**config.mk**
```make
export PLATFORM = ihp-sg13g2
export DESIGN_NAME = alu_seq_top_flat
export DESIGN_NICKNAME = d
export VERILOG_FILES = /design/src/rtl/alu_seq_top_if.sv /design/src/rtl/alu_seq_top.sv /design/src/flat_wrapper.sv
export SDC_FILE = /design/constraint.sdc
export NUM_CORES = 1
export LEC_CHECK = 0
export BUFFER_PORTS_ARGS = -buffer_cell sg13g2_buf_2
export CAP_MARGIN = 20
export CORE_ASPECT_RATIO = 0.75
export CORE_MARGIN = 20
export CORE_UTILIZATION = 45
export CTS_CLUSTER_DIAMETER = 40
export DETAILED_ROUTE_END_ITERATION = 10
export GPL_TIMING_DRIVEN = 1
export HOLD_SLACK_MARGIN = 0.02
export PLACE_DENSITY = 0.64
export SKIP_LAST_GASP = 1
export SYNTH_ARGS = -nofsm -noshare
export SYNTH_HDL_FRONTEND = slang
export SYNTH_SLANG_ARGS = --single-unit
export TNS_END_PERCENT = 30
```
**constraint.sdc**
```tcl
create_clock -name CLK -period 13.1 [get_ports CLK]
set_input_delay 1.31 -clock CLK [delete_from_list [all_inputs] [get_ports CLK]]
set_output_delay 1.31 -clock CLK [all_outputs]
set_load 0.03 [all_outputs]
```
**src/rtl/alu_seq_top_if.sv**
```systemverilog
// Request/result bus between a requester and the sequential ALU.
// The requester drives operands and opcode; the ALU returns ready, the registered results and the flags.
interface alu_seq_top_if #(
  parameter int unsigned DATA_WIDTH  = 16,
  parameter int unsigned ARITH_WIDTH = 2 * DATA_WIDTH
);
  logic signed [DATA_WIDTH-1:0]  A;
  logic signed [DATA_WIDTH-1:0]  B;
  logic [3:0]                    ALU_FUNC;
  logic                          IN_VALID;
  logic                          IN_READY;
  logic                          OUT_VALID;
  logic signed [ARITH_WIDTH-1:0] Arith_OUT;
  logic [DATA_WIDTH-1:0]         Logic_OUT;
  logic [1:0]                    CMP_OUT;
  logic [DATA_WIDTH:0]           SHIFT_OUT;
  logic                          Arith_Flag;
  logic                          Logic_Flag;
  logic                          CMP_Flag;
  logic                          SHIFT_Flag;
  logic                          ZERO_Flag;
  logic                          DIV_ERR;

  modport master (
    output A, B, ALU_FUNC, IN_VALID,
    input  IN_READY, OUT_VALID, Arith_OUT, Logic_OUT, CMP_OUT, SHIFT_OUT,
    input  Arith_Flag, Logic_Flag, CMP_Flag, SHIFT_Flag, ZERO_Flag, DIV_ERR
  );

  modport slave (
    input  A, B, ALU_FUNC, IN_VALID,
    output IN_READY, OUT_VALID, Arith_OUT, Logic_OUT, CMP_OUT, SHIFT_OUT,
    output Arith_Flag, Logic_Flag, CMP_Flag, SHIFT_Flag, ZERO_Flag, DIV_ERR
  );
endinterface

```
**src/rtl/alu_seq_top.sv**
```systemverilog
// Sequential ALU: single-cycle arith/logic/compare/shift units plus a
// restoring divider that produces one quotient bit per cycle.
module alu_seq_top #(
  parameter int unsigned DATA_WIDTH  = 16,
  parameter int unsigned ARITH_WIDTH = 2 * DATA_WIDTH
) (
  input logic         CLK,
  input logic         RST,
  alu_seq_top_if.slave bus
);
  localparam int unsigned CW = $clog2(DATA_WIDTH + 1);
  localparam int unsigned UW = ARITH_WIDTH - DATA_WIDTH;

  typedef enum logic [1:0] {S_IDLE, S_DIV, S_DONE} state_t;

  state_t                        state_q;
  logic [DATA_WIDTH-1:0]         rem_q, quo_q, dvs_q;
  logic [CW-1:0]                 cnt_q;
  logic                          qneg_q, rneg_q;
  logic signed [ARITH_WIDTH-1:0] arith_q;
  logic [DATA_WIDTH-1:0]         logic_q;
  logic [1:0]                    cmp_q;
  logic [DATA_WIDTH:0]           shift_q;
  logic [3:0]                    flags_q;
  logic                          zero_q, err_q, valid_q;

  logic                          in_ready_c, transfer_c, is_div_c;
  logic signed [ARITH_WIDTH-1:0] ext_a, ext_b, nd_arith, div_res;
  logic [DATA_WIDTH-1:0]         nd_logic, abs_a, abs_b, rem_d, quo_d, quo_s, rem_s;
  logic [1:0]                    nd_cmp;
  logic [DATA_WIDTH:0]           nd_shift, rem_sh;
  logic [3:0]                    nd_flags;
  logic                          nd_zero, nd_err;

  // Ready is held low during reset so no transfer can be seen then.
  assign in_ready_c = RST && (state_q == S_IDLE);
  assign transfer_c = bus.IN_VALID && in_ready_c;
  assign is_div_c   = (bus.ALU_FUNC == 4'b0011);

  // Results of every op except an iterative divide, taken straight from the bus.
  always_comb begin
    ext_a    = ARITH_WIDTH'(bus.A);
    ext_b    = ARITH_WIDTH'(bus.B);
    nd_arith = '0;
    nd_logic = '0;
    nd_cmp   = '0;
    nd_shift = '0;
    nd_flags = '0;
    nd_err   = 1'b0;
    unique case (bus.ALU_FUNC[3:2])
      2'b00: begin
        nd_flags = 4'b0001;
        unique case (bus.ALU_FUNC[1:0])
          2'b00:   nd_arith = ext_a + ext_b;
          2'b01:   nd_arith = ext_a - ext_b;
          2'b10:   nd_arith = ext_a * ext_b;
          default: nd_err   = (bus.B == '0);
        endcase
      end
      2'b01: begin
        nd_flags = 4'b0010;
        unique case (bus.ALU_FUNC[1:0])
          2'b00:   nd_logic = bus.A & bus.B;
          2'b01:   nd_logic = bus.A | bus.B;
          2'b10:   nd_logic = ~(bus.A & bus.B);
          default: nd_logic = ~(bus.A | bus.B);
        endcase
      end
      2'b10: begin
        nd_flags = 4'b0100;
        unique case (bus.ALU_FUNC[1:0])
          2'b00:   nd_cmp = 2'd0;
          2'b01:   nd_cmp = (bus.A == bus.B) ? 2'd1 : 2'd0;
          2'b10:   nd_cmp = (bus.A > bus.B)  ? 2'd2 : 2'd0;
          default: nd_cmp = (bus.A < bus.B)  ? 2'd3 : 2'd0;
        endcase
      end
      default: begin
        nd_flags = 4'b1000;
        unique case (bus.ALU_FUNC[1:0])
          2'b00:   nd_shift = {1'b0, bus.A >> 1};
          2'b01:   nd_shift = {bus.A, 1'b0};
          2'b10:   nd_shift = {1'b0, DATA_WIDTH'(bus.B >>> 1)};
          default: nd_shift = {bus.B, 1'b0};
        endcase
      end
    endcase
    nd_zero = (nd_arith == '0) && (nd_logic == '0) && (nd_cmp == '0) && (nd_shift == '0);
  end

  // Restoring divider step on magnitudes; signs are reapplied on the final step.
  always_comb begin
    abs_a  = bus.A[DATA_WIDTH-1] ? DATA_WIDTH'(-bus.A) : DATA_WIDTH'(bus.A);
    abs_b  = bus.B[DATA_WIDTH-1] ? DATA_WIDTH'(-bus.B) : DATA_WIDTH'(bus.B);
    rem_sh = {rem_q, quo_q[DATA_WIDTH-1]};
    if (rem_sh >= {1'b0, dvs_q}) begin
      rem_d = DATA_WIDTH'(rem_sh - {1'b0, dvs_q});
      quo_d = {quo_q[DATA_WIDTH-2:0], 1'b1};
    end else begin
      rem_d = DATA_WIDTH'(rem_sh);
      quo_d = {quo_q[DATA_WIDTH-2:0], 1'b0};
    end
    quo_s   = qneg_q ? DATA_WIDTH'(-quo_d) : quo_d;
    rem_s   = rneg_q ? DATA_WIDTH'(-rem_d) : rem_d;
    div_res = {UW'($signed(rem_s)), quo_s};
  end

  always_ff @(posedge CLK or negedge RST) begin
    if (!RST) begin
      state_q <= S_IDLE;
      rem_q   <= '0;
      quo_q   <= '0;
      dvs_q   <= '0;
      cnt_q   <= '0;
      qneg_q  <= 1'b0;
      rneg_q  <= 1'b0;
      arith_q <= '0;
      logic_q <= '0;
      cmp_q   <= '0;
      shift_q <= '0;
      flags_q <= '0;
      zero_q  <= 1'b0;
      err_q   <= 1'b0;
      valid_q <= 1'b0;
    end else begin
      unique case (state_q)
        S_IDLE: begin
          if (transfer_c) begin
            if (is_div_c && (bus.B != '0)) begin
              state_q <= S_DIV;
              rem_q   <= '0;
              quo_q   <= abs_a;
              dvs_q   <= abs_b;
              cnt_q   <= '0;
              qneg_q  <= bus.A[DATA_WIDTH-1] ^ bus.B[DATA_WIDTH-1];
              rneg_q  <= bus.A[DATA_WIDTH-1];
            end else begin
              state_q <= S_DONE;
              arith_q <= nd_arith;
              logic_q <= nd_logic;
              cmp_q   <= nd_cmp;
              shift_q <= nd_shift;
              flags_q <= nd_flags;
              zero_q  <= nd_zero;
              err_q   <= nd_err;
              valid_q <= 1'b1;
            end
          end
        end
        S_DIV: begin
          rem_q <= rem_d;
          quo_q <= quo_d;
          cnt_q <= cnt_q + CW'(1);
          if (cnt_q == CW'(DATA_WIDTH - 1)) begin
            state_q <= S_DONE;
            arith_q <= div_res;
            logic_q <= '0;
            cmp_q   <= '0;
            shift_q <= '0;
            flags_q <= 4'b0001;
            zero_q  <= (div_res == '0);
            err_q   <= 1'b0;
            valid_q <= 1'b1;
          end
        end
        S_DONE: begin
          state_q <= S_IDLE;
          flags_q <= '0;
          zero_q  <= 1'b0;
          err_q   <= 1'b0;
          valid_q <= 1'b0;
        end
        default: state_q <= S_IDLE;
      endcase
    end
  end

  assign bus.IN_READY   = in_ready_c;
  assign bus.OUT_VALID  = valid_q;
  assign bus.Arith_OUT  = arith_q;
  assign bus.Logic_OUT  = logic_q;
  assign bus.CMP_OUT    = cmp_q;
  assign bus.SHIFT_OUT  = shift_q;
  assign bus.Arith_Flag = flags_q[0];
  assign bus.Logic_Flag = flags_q[1];
  assign bus.CMP_Flag   = flags_q[2];
  assign bus.SHIFT_Flag = flags_q[3];
  assign bus.ZERO_Flag  = zero_q;
  assign bus.DIV_ERR    = err_q;
endmodule

```
**src/flat_wrapper.sv**
```systemverilog
// flat-port wrapper written by rule: the top's interface ports become plain ports
module alu_seq_top_flat 
#(
  parameter int unsigned DATA_WIDTH  = 16,
  parameter int unsigned ARITH_WIDTH = 2 * DATA_WIDTH
)
  (CLK, RST, bus_A, bus_B, bus_ALU_FUNC, bus_IN_VALID, bus_IN_READY, bus_OUT_VALID, bus_Arith_OUT, bus_Logic_OUT, bus_CMP_OUT, bus_SHIFT_OUT, bus_Arith_Flag, bus_Logic_Flag, bus_CMP_Flag, bus_SHIFT_Flag, bus_ZERO_Flag, bus_DIV_ERR);
  alu_seq_top_if #(.DATA_WIDTH(DATA_WIDTH), .ARITH_WIDTH(ARITH_WIDTH)) bus_i ();
  input logic CLK;
  input logic RST;
  input wire logic [$bits(bus_i.A)-1:0] bus_A;
  input wire logic [$bits(bus_i.B)-1:0] bus_B;
  input wire logic [$bits(bus_i.ALU_FUNC)-1:0] bus_ALU_FUNC;
  input wire logic [$bits(bus_i.IN_VALID)-1:0] bus_IN_VALID;
  output wire logic [$bits(bus_i.IN_READY)-1:0] bus_IN_READY;
  output wire logic [$bits(bus_i.OUT_VALID)-1:0] bus_OUT_VALID;
  output wire logic [$bits(bus_i.Arith_OUT)-1:0] bus_Arith_OUT;
  output wire logic [$bits(bus_i.Logic_OUT)-1:0] bus_Logic_OUT;
  output wire logic [$bits(bus_i.CMP_OUT)-1:0] bus_CMP_OUT;
  output wire logic [$bits(bus_i.SHIFT_OUT)-1:0] bus_SHIFT_OUT;
  output wire logic [$bits(bus_i.Arith_Flag)-1:0] bus_Arith_Flag;
  output wire logic [$bits(bus_i.Logic_Flag)-1:0] bus_Logic_Flag;
  output wire logic [$bits(bus_i.CMP_Flag)-1:0] bus_CMP_Flag;
  output wire logic [$bits(bus_i.SHIFT_Flag)-1:0] bus_SHIFT_Flag;
  output wire logic [$bits(bus_i.ZERO_Flag)-1:0] bus_ZERO_Flag;
  output wire logic [$bits(bus_i.DIV_ERR)-1:0] bus_DIV_ERR;
  assign bus_i.A = bus_A;
  assign bus_i.B = bus_B;
  assign bus_i.ALU_FUNC = bus_ALU_FUNC;
  assign bus_i.IN_VALID = bus_IN_VALID;
  assign bus_IN_READY = bus_i.IN_READY;
  assign bus_OUT_VALID = bus_i.OUT_VALID;
  assign bus_Arith_OUT = bus_i.Arith_OUT;
  assign bus_Logic_OUT = bus_i.Logic_OUT;
  assign bus_CMP_OUT = bus_i.CMP_OUT;
  assign bus_SHIFT_OUT = bus_i.SHIFT_OUT;
  assign bus_Arith_Flag = bus_i.Arith_Flag;
  assign bus_Logic_Flag = bus_i.Logic_Flag;
  assign bus_CMP_Flag = bus_i.CMP_Flag;
  assign bus_SHIFT_Flag = bus_i.SHIFT_Flag;
  assign bus_ZERO_Flag = bus_i.ZERO_Flag;
  assign bus_DIV_ERR = bus_i.DIV_ERR;
  alu_seq_top #(.DATA_WIDTH(DATA_WIDTH), .ARITH_WIDTH(ARITH_WIDTH)) u_core (.CLK(CLK), .RST(RST), .bus(bus_i));
endmodule
```
## Yosys cells after proc, flatten, opt, wreduce, memory -nomap -nowiden

Cells that the tools add are included.

| storage, ports and cells | value |
|---|---|
| register bits | 131 |
| output and inout bits | 75 |
| bits of input ports | 39 |

| cells by class | value |
|---|---|
| equal/unequal tests | 13 |
| $add $sub $neg | 8 |
| multiplexer cells | 65 |
| bitwise logic cells | 5 |
| $mul | 1 |
| reductions and logical operators | 25 |
| $lt $le $gt $ge | 3 |

Operator list:

| cell | count |
|---|---|
| $mux 16 | 13 |
| $mux 32 | 4 |
| $pmux 16 s2 | 3 |
| $pmux 32 s3 | 1 |
| $mux 17 | 4 |
| $logic_not 32->1 | 2 |
| $neg 16->16 | 4 |
| $pmux 32 s2 | 1 |
| $pmux 17 s3 | 1 |
| $pmux 16 s3 | 1 |
| $pmux 17 s2 | 1 |
| $logic_not 16->1 | 2 |
| $mul 16x16->32 | 1 |
| $not 16->16 | 2 |
| $pmux 4 s3 | 2 |
| $mux 2 | 9 |
| $add 16x16->17 | 1 |
| $ge 17x16->1 | 1 |
| $logic_not 17->1 | 1 |
| $sub 16x16->17 | 1 |
| $and 16x16->16 | 1 |
| $eq 16x16->1 | 1 |
| $gt 16x16->1 | 1 |
| $lt 16x16->1 | 1 |
| 26 further kinds | 61 |

## Logic depth before layout (Yosys ltp)

Gate-level depths: netlist of the first run.

| logic depth | value |
|---|---|
| depth after elaboration | 11 |
| mapped depth | 34 |
| depth with buffers taken out | 24 |

## Worst setup path before layout of the first run

Ideal clock, no wire load.

| path | value |
|---|---|
| kind | input to register |
| start | in bus_B[5] |
| end | reg u_core.zero_q (netlist: u_core.bus.ZERO_Flag) |
| arrival time | 4.903 ns |
| stages on the path | 30 |
| setup time | 0.122 ns |
| data required time | 12.978 ns |
| setup slack | 8.076 ns |
| cell sequence | buf_8 -> buf_8 -> buf_4 -> nand2_1 -> o21ai_1 -> nand2_1 -> xor2_1 -> xnor2_1 -> xor2_1 -> xor2_1 -> buf_2 -> a221oi_1 -> nor4_2 -> a21o_1 -> buf_8 -> nand2_2 -> a221oi_1 -> a21o_1 -> a21oi_1 -> nor4_2 -> o21ai_1 -> a221oi_1 -> buf_2 -> o21ai_1 -> a221oi_1 -> or3_1 -> a21oi_2 -> nor4_2 -> o21ai_1 -> a21oi_2 |

| on the way | value |
|---|---|
| word-level cells in the longest chain between the ends | 11 |
| elaborated cells on any way between the ends | 35 |
| those cells by class | 2 x add/sub; 1 x mul; 2 x order compare; 2 x eq/ne; 14 x mux; 4 x bitwise; 10 x reduce/logical |

Ends and longest elaborated chain:

| what | RTL line | source |
|---|---|---|
| start, declared | flat_wrapper.sv:12 | `input wire logic [$bits(bus_i.B)-1:0] bus_B;` |
| branches (longest 11 deep; another with $mul 16x16->32) | - |  |
| end signal, assigned | alu_seq_top.sv:144 | `zero_q <= nd_zero;` |
| end signal, assigned | alu_seq_top.sv:161 | `zero_q <= (div_res == '0);` |
| end, declared | alu_seq_top.sv:25 | `logic zero_q, err_q, valid_q;` |

Parallel ways; which one is timed is not known. The select of a mux whose other input is x is not followed.
A chain may end at the register's enable or synchronous reset.

## Worst setup path in the final report of the first run

| path | value |
|---|---|
| start | in bus_B[3] |
| end | reg u_core.zero_q (netlist: u_core.bus.ZERO_Flag) |

The elaborated chain is that of the path after synthesis.

==> results.yml, run 1 <==
placement:
  post-place-ws_ps: 6650
  gp_congestion: 0.545
  dp_cells: 4038
  hpwlAfterDp_mm: 96.3
  place_area_mm2: 0.0448
  portBuffers: 113
power:
  switching_share_pct: 47.7
  vdd_drop_max_mv: 5.89
  p_leak_nw: 3520
  p_seq_share_pct: 17.2
  pwr-share-clk_pct: 15.0
  p_total_mw: 4.82
  p_sw_mw: 2.30
  power.internal_mw: 2.52
  combinationalPowerShare_pct: 67.8
  pwr_density_cell_mw_per_mm2: 102
clock_network:
  root_buffer: "buf_16"
  ctsLongestPathBuffers: 3
  cts-htree-levels: 5
  postCtsHoldBufs: 0
  cts_sinks: 131
  numCtsBuffers: 49
  ctsResizeCount: 0
  cts_setup_buffers: 0
  cts_tree: "done"
  clk_transition_reported_paths_ps: 20
  insertion_delay_ps: 290
global_route:
  grt.overflow.total: 0
  grt_max_degree: 17
  grt_pass1_wl_mm: 175
  grt_pass1_vias: 26300
  antenna_found_initial: 0
  grt_usage_pct: 11.1
finish:
  drive_gt1_share_pct: 4.30
  utilization_pct: 46.8
  layout.cells.non_filler: 4090
  fillers: 6419
  antenna_cells: 0
  final_common_cell: "nand2_1"
  nets: 4128
  area_growth_pct: 2.11
  final_cell_mix: "nand2_1 (651), xnor2_1 (476), o21ai_1 (472)"
  postLayoutCellArea_mm2: 0.0471
routing:
  drt_first_pass_iters: 5
  vias: 27200
  drt_iter0_markers: 1642
  route.metal4.wl_mm: 5.06
  antenna_left: 0
  route.metal3.wl_mm: 57.7
  drt-metal2-wl_mm: 52.4
  wl_per_cell_um: 28.2
  drt-vias-per-instance: 6.65
  drc_errors: 0
  routed_wirelength_mm: 115
setup_path:
  critPathLaunchType: "primary input"
  worstRegToRegCells: 24
  path_max_fanout: 8
  r2r_setup_slack_ps: 8060
  critPathCaptureType: "flop"
  crit_type: "primary input to flop"
  r2r_start: "u_core.dvs_q[0]"
  critPathRequiredTime_ps: 13260
  cp.arrival_ps: 6410
  timing.rr.end: "u_core.bus.Arith_OUT[31]"
synth:
  syn_inst: 4137
  synth_comb_area_leader: "simple AND/OR/NAND/NOR gates"
  synthMuxAreaShare_pct: 2.26
  synth.cell_area_mm2: 0.0461
  syn_nets: 4176
  synth-compound-area-share_pct: 21.5
  ys_ff_latch: 131
  synth_area_per_cell_um2: 11.1
  synth_xor_area_share_pct: 20.0
  yosys_warnings: 1
  synthSimpleGateAreaFrac_pct: 31.2
  ys_seq_area_share_pct: 13.9
  synth_cell_types: 33
sta:
  hold_viol_final: 0
  fin_tns_setup_ps: 0
  finalSetupViolations: 0
  tightest_slew_ps: 827
  whs_ps: 280
  max_freq_mhz: 160
  drv_fanout: 1
  rsz0062_at_grt: "no"
  slew_headroom_pct: 67.0
  fin_crit_sh_pct: 47.7
  layout_min_cycle_time_ps: 6240
  worst_slack_ps: 6860
  slew_viol_final: 0
  finClkSkew_ps: 7.25
floorplan:
  die_w_um: 410
  rows: 72
  die_h_um: 317
  initial_core_util_pct: 45.9
  coreArea_mm2: 0.100
  die_area_mm2: 0.130
  nWellTaps: 0
  ios: 114
hold_path:
  hp-start: "u_core.bus.Arith_OUT[8]"
  holdPathEnd: "u_core.bus.Arith_OUT[8]"
  hold_depth: 2
  hp-class: "flop to flop"
job:
  maxCapViolations: 0
status:
  outcome: "finished, violations left"
  violations: "fanout limit"
==> power by group through the flow <==
| stage | logic (mW) | clock network, mW | registers, mW |
|---|---|---|---|
| after floorplan | 2.58 | 0 | 0.853 |
| after global placement | 3.18 | 0 | 0.831 |
| after detailed placement | 3.19 | 0 | 0.831 |
| after CTS | 3.21 | 0.726 | 0.830 |
| after global routing | 3.58 | 0.746 | 0.843 |
| final | 3.27 | 0.725 | 0.829 |
==> how the worst max path moves through the flow <==
stage / start / endpoint / slack, ps / cells past startpoint
final: bus_B[3] / u_core.bus.ZERO_Flag / 6860 / 28
after global routing: bus_B[3] / u_core.bus.ZERO_Flag / 6480 / 28
after CTS: bus_B[3] / u_core.bus.ZERO_Flag / 6950 / 28
after detailed placement: bus_B[3] / u_core.bus.ZERO_Flag / 6650 / 28
after global placement: bus_B[3] / u_core.bus.ZERO_Flag / 6710 / 28
after floorplan: bus_B[5] / u_core.bus.ZERO_Flag / 8080 / 30
==> area by class of cell <==
| type | instances | area, um2 | area share, % |
|---|---|---|---|
| repair buffers | 416 | 3220 | 6.85 |
| clock inverters | 3 | 16.3 | 0.0347 |
| inverters | 110 | 599 | 1.27 |
| flip-flops and latches | 131 | 6420 | 13.6 |
| clock buffers | 49 | 2220 | 4.72 |
| multi-input cells | 3381 | 34600 | 73.5 |
==> routing by layer <==
layer / up-vias / track usage (%) / part of all wire [%]
Metal1: 13800 / - / -
Metal5: - / 0 / 0.084
Metal3: 768 / 20.5 / 50
Metal2: 12600 / 24.0 / 45
Metal4: 19 / 0.328 / 4.4
==> synth_stat cells <==
library cell | number | area [um2]
nand2_1 | 651 | 4720
xnor2_1 | 476 | 6910
o21ai_1 | 472 | 4280
buf_1 | 403 | 2920
nor2_1 | 281 | 2040
a21oi_1 | 245 | 2220
xor2_1 | 160 | 2320
a22oi_1 | 144 | 1560
nand3_1 | 134 | 1220
dfrbpq_1 | 131 | 6420
inv_1 | 110 | 599
nand4_1 | 106 | 1150
and2_1 | 101 | 916
nand2b_1 | 91 | 826
a21o_1 | 86 | 1090
or2_1 | 79 | 717
nor3_1 | 73 | 662
buf_2 | 53 | 481
a221oi_1 | 49 | 711
mux2_1 | 49 | 889
nor2b_1 | 45 | 408
buf_4 | 34 | 494
or3_1 | 33 | 419
buf_8 | 25 | 590
nor4_1 | 25 | 272
and3_1 | 24 | 305
and4_1 | 13 | 189
nand3b_1 | 13 | 165
or4_1 | 13 | 189
nor4_2 | 6 | 131
a21oi_2 | 4 | 58.1
mux4_1 | 4 | 152
nand2_2 | 4 | 43.5
==> state kept, by name, indices dropped and copies added (netlist names) <==
signal	count
u_core.bus.Arith_OUT	32
u_core.bus.SHIFT_OUT	17
u_core.bus.Logic_OUT	16
u_core.dvs_q	16
u_core.quo_q	16
u_core.rem_q	16
u_core.cnt_q	5
u_core.flags_q	4
u_core.bus.CMP_OUT	2
u_core.state_q	2
u_core.bus.DIV_ERR	1
u_core.bus.OUT_VALID	1
u_core.bus.ZERO_Flag	1
u_core.qneg_q	1
u_core.rneg_q	1
==> critical path, cell delays in order <==
cell and delay (ps):
buf_2 130, buf_1 180, buf_1 210, buf_1 200
buf_1 190, nand2_1 140, xnor2_1 200, a21oi_1 290
xnor2_1 160, xnor2_1 230, xnor2_1 210, and3_1 130
nor4_2 170, o21ai_1 140, a21oi_2 190, nand3b_1 120
nand4_1 330, nor4_2 310, nor4_2 170, o21ai_1 160
a221oi_1 170, nand2b_1 140, o21ai_1 120, nand4_1 140
or4_1 240, nor4_2 200, o21ai_1 120, a21oi_2 70
==> kinds of logic after synthesis <==
| kind of cell | after synthesis |
|---|---|
| AOI/OAI and AO/OA | 1000 |
| xor gates and xnor gates | 636 |
| buffers and inverters | 625 |
| DFF | 131 |
| muxes | 53 |
| and+or+nand+nor | 1692 |
No activity file was read; power rests on OpenSTA's default activity.
==> run 2: changes to the inputs <==
--- a/config.mk
+++ b/config.mk
@@ -14,7 +14,7 @@
 export DETAILED_ROUTE_END_ITERATION = 10
 export GPL_TIMING_DRIVEN = 1
 export HOLD_SLACK_MARGIN = 0.02
-export PLACE_DENSITY = 0.64
+export PLACE_DENSITY = 0.67
 export SKIP_LAST_GASP = 1
 export SYNTH_ARGS = -nofsm -noshare
 export SYNTH_HDL_FRONTEND = slang
==> constraint.sdc (replaced) <==
create_clock -name CLK -period 5.6 [get_ports CLK]
set_input_delay 0.56 -clock CLK [delete_from_list [all_inputs] [get_ports CLK]]
set_output_delay 0.56 -clock CLK [all_outputs]
set_load 0.03 [all_outputs]
==> results.yml, run 2 (synthesis gave the netlist of run 1 again) <==
sta:
  slew_headroom_pct: 80.8
  tightest_slew_ps: 482
  slew_viol_final: 0
  hold_viol_final: 0
  fin_tns_setup_ps: 0
  finalSetupViolations: 0
  drv_fanout: 1
  rsz0062_at_grt: "no"
  max_freq_mhz: 192
  layout_min_cycle_time_ps: 5220
  fin_crit_sh_pct: 93.2
  whs_ps: 279
  finClkSkew_ps: 13.5
hold_path:
  hp-start: "u_core.bus.Logic_OUT[6]"
  hp-class: "flop to flop"
  holdPathEnd: "u_core.bus.Logic_OUT[6]"
  hold_depth: 2
clock_network:
  cts_tree: "done"
  insertion_delay_ps: 290
  numCtsBuffers: 49
  root_buffer: "buf_16"
  postCtsHoldBufs: 0
  cts-htree-levels: 5
  cts_setup_buffers: 0
  ctsResizeCount: 0
  clk_transition_reported_paths_ps: 20
  cts_sinks: 131
  ctsLongestPathBuffers: 3
floorplan:
  ios: 114
  coreArea_mm2: 0.100
  die_h_um: 317
  die_area_mm2: 0.130
  initial_core_util_pct: 45.9
  nWellTaps: 0
  die_w_um: 410
  rows: 72
routing:
  drt-vias-per-instance: 6.61
  route.metal4.wl_mm: 4.75
  antenna_left: 0
  drt-metal2-wl_mm: 51.3
  routed_wirelength_mm: 113
  wl_per_cell_um: 27.3
  route.metal3.wl_mm: 57.2
  vias: 27400
  drc_errors: 0
  drt_iter0_markers: 1705
  drt_first_pass_iters: 5
finish:
  final_common_cell: "nand2_1"
  drive_gt1_share_pct: 4.82
  largest_register_ffs: 32
  final_cell_mix: "nand2_1 (651), xnor2_1 (476), o21ai_1 (472)"
  antenna_cells: 0
  area_growth_pct: 3.13
  nets: 4184
setup_path:
  critPathRequiredTime_ps: 5770
  worstRegToRegCells: 25
  crit_top_cell: "o21ai_1"
  r2r_setup_slack_ps: 940
  timing.rr.end: "u_core.bus.Arith_OUT[31]"
  cp.arrival_ps: 5390
  critPathLaunchType: "primary input"
  crit_family: "compound AO/OA/AOI/OAI gates"
  r2r_start: "u_core.quo_q[15]"
  cp_num_buf_inv: 6
  critPathCaptureType: "flop"
  cp_slowest_cell: "nor4_2"
  crit_type: "primary input to flop"
  slowest_delay_ps: 340
  path_max_fanout: 8
global_route:
  grt_pass1_vias: 26700
  grt_max_degree: 17
  grt_usage_pct: 11.0
  grt.overflow.total: 0
  antenna_found_initial: 0
  grt_pass1_wl_mm: 174
power:
  vdd_drop_max_mv: 12.2
  p_leak_nw: 3500
  p_total_mw: 11.4
  pwr_density_cell_mw_per_mm2: 240
job:
  maxCapViolations: 0
placement:
  portBuffers: 113
  gp_congestion: 0.516
  hpwlAfterDp_mm: 95.0
status:
  outcome: "finished, violations left"
  violations: "fanout limit"
[run 2: cell count changes in the layout (fill, tap and decap cells not counted)]
cell   delta
buf_4     +1
buf_2    +22
buf_1    +32
buf_8     +1
[run 2: area by class of cell]
cell class / instances / area, um2
timing repair buffer: 472 / 3690
clock inverter: 3 / 16.3
multi-input combinational: 3381 / 34600
clock buffer: 49 / 2220
sequential: 131 / 6420
inverter: 110 / 599
fill: 6380 / 52900
[run 2: stage by stage]
step / area, um2 / worst slack (ps) / util (%) / std cells
floorplan: 46100 / 1330 / - / 4137
global placement: 45300 / 289 / 45.1 / 4094
detailed placement: 45300 / 188 / 45.1 / 4094
CTS: 47500 / 517 / 47.3 / 4146
global route: 47500 / 30.9 / 47.3 / 4146
finish: 47500 / 378 / 47.3 / 4146
[run 2: worst reg2reg max path, delay by kind of cell, from the launching register on]
family                 cells  stage delay [ps]
AND/OR/NAND/NOR           12             2180
AO/OA/AOI/OAI             10             1570
buffers and inverters      1              230
XOR/XNOR                   2              300
flip-flops                 1              230
[run 2: power by group]
group          internal (mW)  total [mW]  switching, mW
logic                   2.94        7.77           4.82
clock network           1.27        1.69          0.426
registers               1.75        1.94          0.196
[run 2: worst max-delay path by stage]
stage	from	end	cells past startpoint	slack, ps
final	bus_B[8]	u_core.bus.ZERO_Flag	29	380
after global routing	bus_B[9]	u_core.bus.ZERO_Flag	28	30
after CTS	bus_B[8]	u_core.bus.ZERO_Flag	29	520
after detailed placement	bus_B[8]	u_core.bus.ZERO_Flag	29	190
after global placement	bus_B[8]	u_core.bus.ZERO_Flag	29	290
after floorplan	bus_B[5]	u_core.bus.ZERO_Flag	30	1330
[run 2: per-layer routing]
layer	vias up	global-route usage (%)	part of all wire (%)
Metal5	-	0	0.069
Metal4	14	0.0924	4.2
Metal2	12700	23.8	45
Metal1	13900	-	-
Metal3	751	20.3	50
==> run 3: changes to the inputs <==
--- a/config.mk
+++ b/config.mk
@@ -6,8 +6,6 @@
 export NUM_CORES = 1
 export LEC_CHECK = 0
 export BUFFER_PORTS_ARGS = -buffer_cell sg13g2_buf_2
-export CAP_MARGIN = 20
-export CORE_ASPECT_RATIO = 0.75
 export CORE_MARGIN = 20
 export CORE_UTILIZATION = 45
 export CTS_CLUSTER_DIAMETER = 40
@@ -15,6 +13,7 @@
 export GPL_TIMING_DRIVEN = 1
 export HOLD_SLACK_MARGIN = 0.02
 export PLACE_DENSITY = 0.67
+export REMOVE_ABC_BUFFERS = 1
 export SKIP_LAST_GASP = 1
 export SYNTH_ARGS = -nofsm -noshare
 export SYNTH_HDL_FRONTEND = slang
==> results.yml, run 3 (synthesis gave the netlist of run 1 again) <==
floorplan:
  die_h_um: 360
  coreArea_mm2: 0.100
  die_area_mm2: 0.130
  ios: 114
  initial_core_util_pct: 46.0
  die_w_um: 360
  rows: 83
  nWellTaps: 0
clock_network:
  cts_setup_buffers: 0
  numCtsBuffers: 49
  ctsLongestPathBuffers: 3
  clk_transition_reported_paths_ps: 20
  insertion_delay_ps: 290
  root_buffer: "buf_16"
  postCtsHoldBufs: 0
  cts_sinks: 131
  cts_tree: "done"
  cts-htree-levels: 5
  ctsResizeCount: 0
global_route:
  metal2_usage_pct: 25.6
  grt_busiest_layer: "Metal2"
  antenna_found_initial: 0
  grt.overflow.total: 0
  grt_usage_pct: 10.8
  grtUsagemetal3_pct: 18.3
  grt_util_metal4_pct: 0.207
  grt_max_degree: 17
  grt_pass1_vias: 26100
  grt_pass1_wl_mm: 172
routing:
  routed_wirelength_mm: 112
  drt-vias-per-instance: 6.69
  vias: 27600
  drt_iter0_markers: 1637
  drc_errors: 0
  wl_per_cell_um: 27.1
  antenna_left: 0
  drt_first_pass_iters: 5
power:
  pwr_density_cell_mw_per_mm2: 237
  p_leak_nw: 3500
  vdd_drop_max_mv: 8.42
  p_total_mw: 11.2
setup_path:
  cp_slowest_cell: "xnor2_1"
  crit_start: "bus_A[9]"
  cp.arrival_ps: 5310
  slowest_delay_ps: 300
  worstRegToRegCells: 24
  crit_type: "primary input to flop"
  path_max_fanout: 8
  r2r_setup_slack_ps: 1210
  r2r_start: "u_core.quo_q[15]"
  critPathLaunchType: "primary input"
  crit_top_cell: "o21ai_1"
  critPathCaptureType: "flop"
  critPathRequiredTime_ps: 5770
  timing.rr.end: "u_core.bus.Arith_OUT[31]"
  endpoint: "u_core.bus.ZERO_Flag"
sta:
  fin_tns_setup_ps: 0
  layout_min_cycle_time_ps: 5140
  drv_fanout: 1
  max_freq_mhz: 194
  finClkSkew_ps: 10.9
  fin_crit_sh_pct: 91.8
  rsz0062_at_grt: "no"
  tightest_slew_ps: 558
  slew_viol_final: 0
  slew_headroom_pct: 77.7
  finalSetupViolations: 0
  hold_viol_final: 0
finish:
  nets: 4172
  largest_register_ffs: 32
  multiInputGateArea_mm2: 0.0346
  final_cell_mix: "nand2_1 (651), xnor2_1 (476), o21ai_1 (472)"
  antenna_cells: 0
  fillers: 6332
  seqCellArea_mm2: 0.00642
  drive_gt1_share_pct: 4.52
  area_growth_pct: 2.89
  final_common_cell: "nand2_1"
placement:
  gp_congestion: 0.565
  portBuffers: 113
  hpwlAfterDp_mm: 93.8
status:
  outcome: "finished, violations left"
  violations: "fanout limit"
job:
  maxCapViolations: 0
hold_path:
  hp-class: "flop to flop"
-- run 3: area by class of cell --
class | count | share of cell area [%]
Clock inverter | 3 | 0.0344
Sequential cell | 131 | 13.5
Inverter | 110 | 1.26
Timing Repair Buffer | 460 | 7.56
Multi-Input combinational cell | 3381 | 72.9
Clock buffer | 49 | 4.69
-- run 3: how the worst min path moves through the flow --
stage	startpoint	end	slack, ps	cells past startpoint
after floorplan	u_core.dvs_q[13]	u_core.dvs_q[13]	260	2
after global placement	u_core.bus.Arith_OUT[15]	u_core.bus.Arith_OUT[15]	270	2
after detailed placement	u_core.bus.Arith_OUT[0]	u_core.bus.Arith_OUT[0]	280	2
after CTS	u_core.bus.Arith_OUT[24]	u_core.bus.Arith_OUT[24]	280	2
after global routing	u_core.bus.Arith_OUT[14]	u_core.bus.Arith_OUT[14]	290	2
final	u_core.bus.Arith_OUT[24]	u_core.bus.Arith_OUT[24]	280	2
-- run 3: critical path, delay by kind of cell --
| family | cells | cell delay, ps |
|---|---|---|
| xor+xnor | 6 | 1250 |
| compound gates | 9 | 1190 |
| simple gates | 9 | 1320 |
| buf+inv | 5 | 1000 |
-- run 3: where the power goes --
| part | switching, mW | internal [mW] |
|---|---|---|
| Clock | 0.425 | 1.27 |
| Combinational | 4.68 | 2.91 |
| Sequential | 0.196 | 1.75 |
-- run 3: per-layer routing --
metal,routed length (um),up-vias
Metal1,-,13900
Metal2,54200,12800
Metal3,52300,875
Metal4,5510,15
Metal5,87,-
-- run 3: per-stage QoR --
| stage | hold slack (ps) | area (um2) | util, % | std cells | worst slack [ps] |
|---|---|---|---|---|---|
| final | 277 | 47400 | 47.3 | 4134 | 457 |
| after global routing | 292 | 47400 | 47.3 | 4134 | 96.7 |
| after CTS | 283 | 47400 | 47.3 | 4134 | 563 |
| after detailed placement | 276 | 45200 | 45.0 | 4082 | 239 |
| after global placement | 274 | 45200 | 45.0 | 4082 | 344 |
| after floorplan | 262 | 41600 | - | 3622 | 1130 |
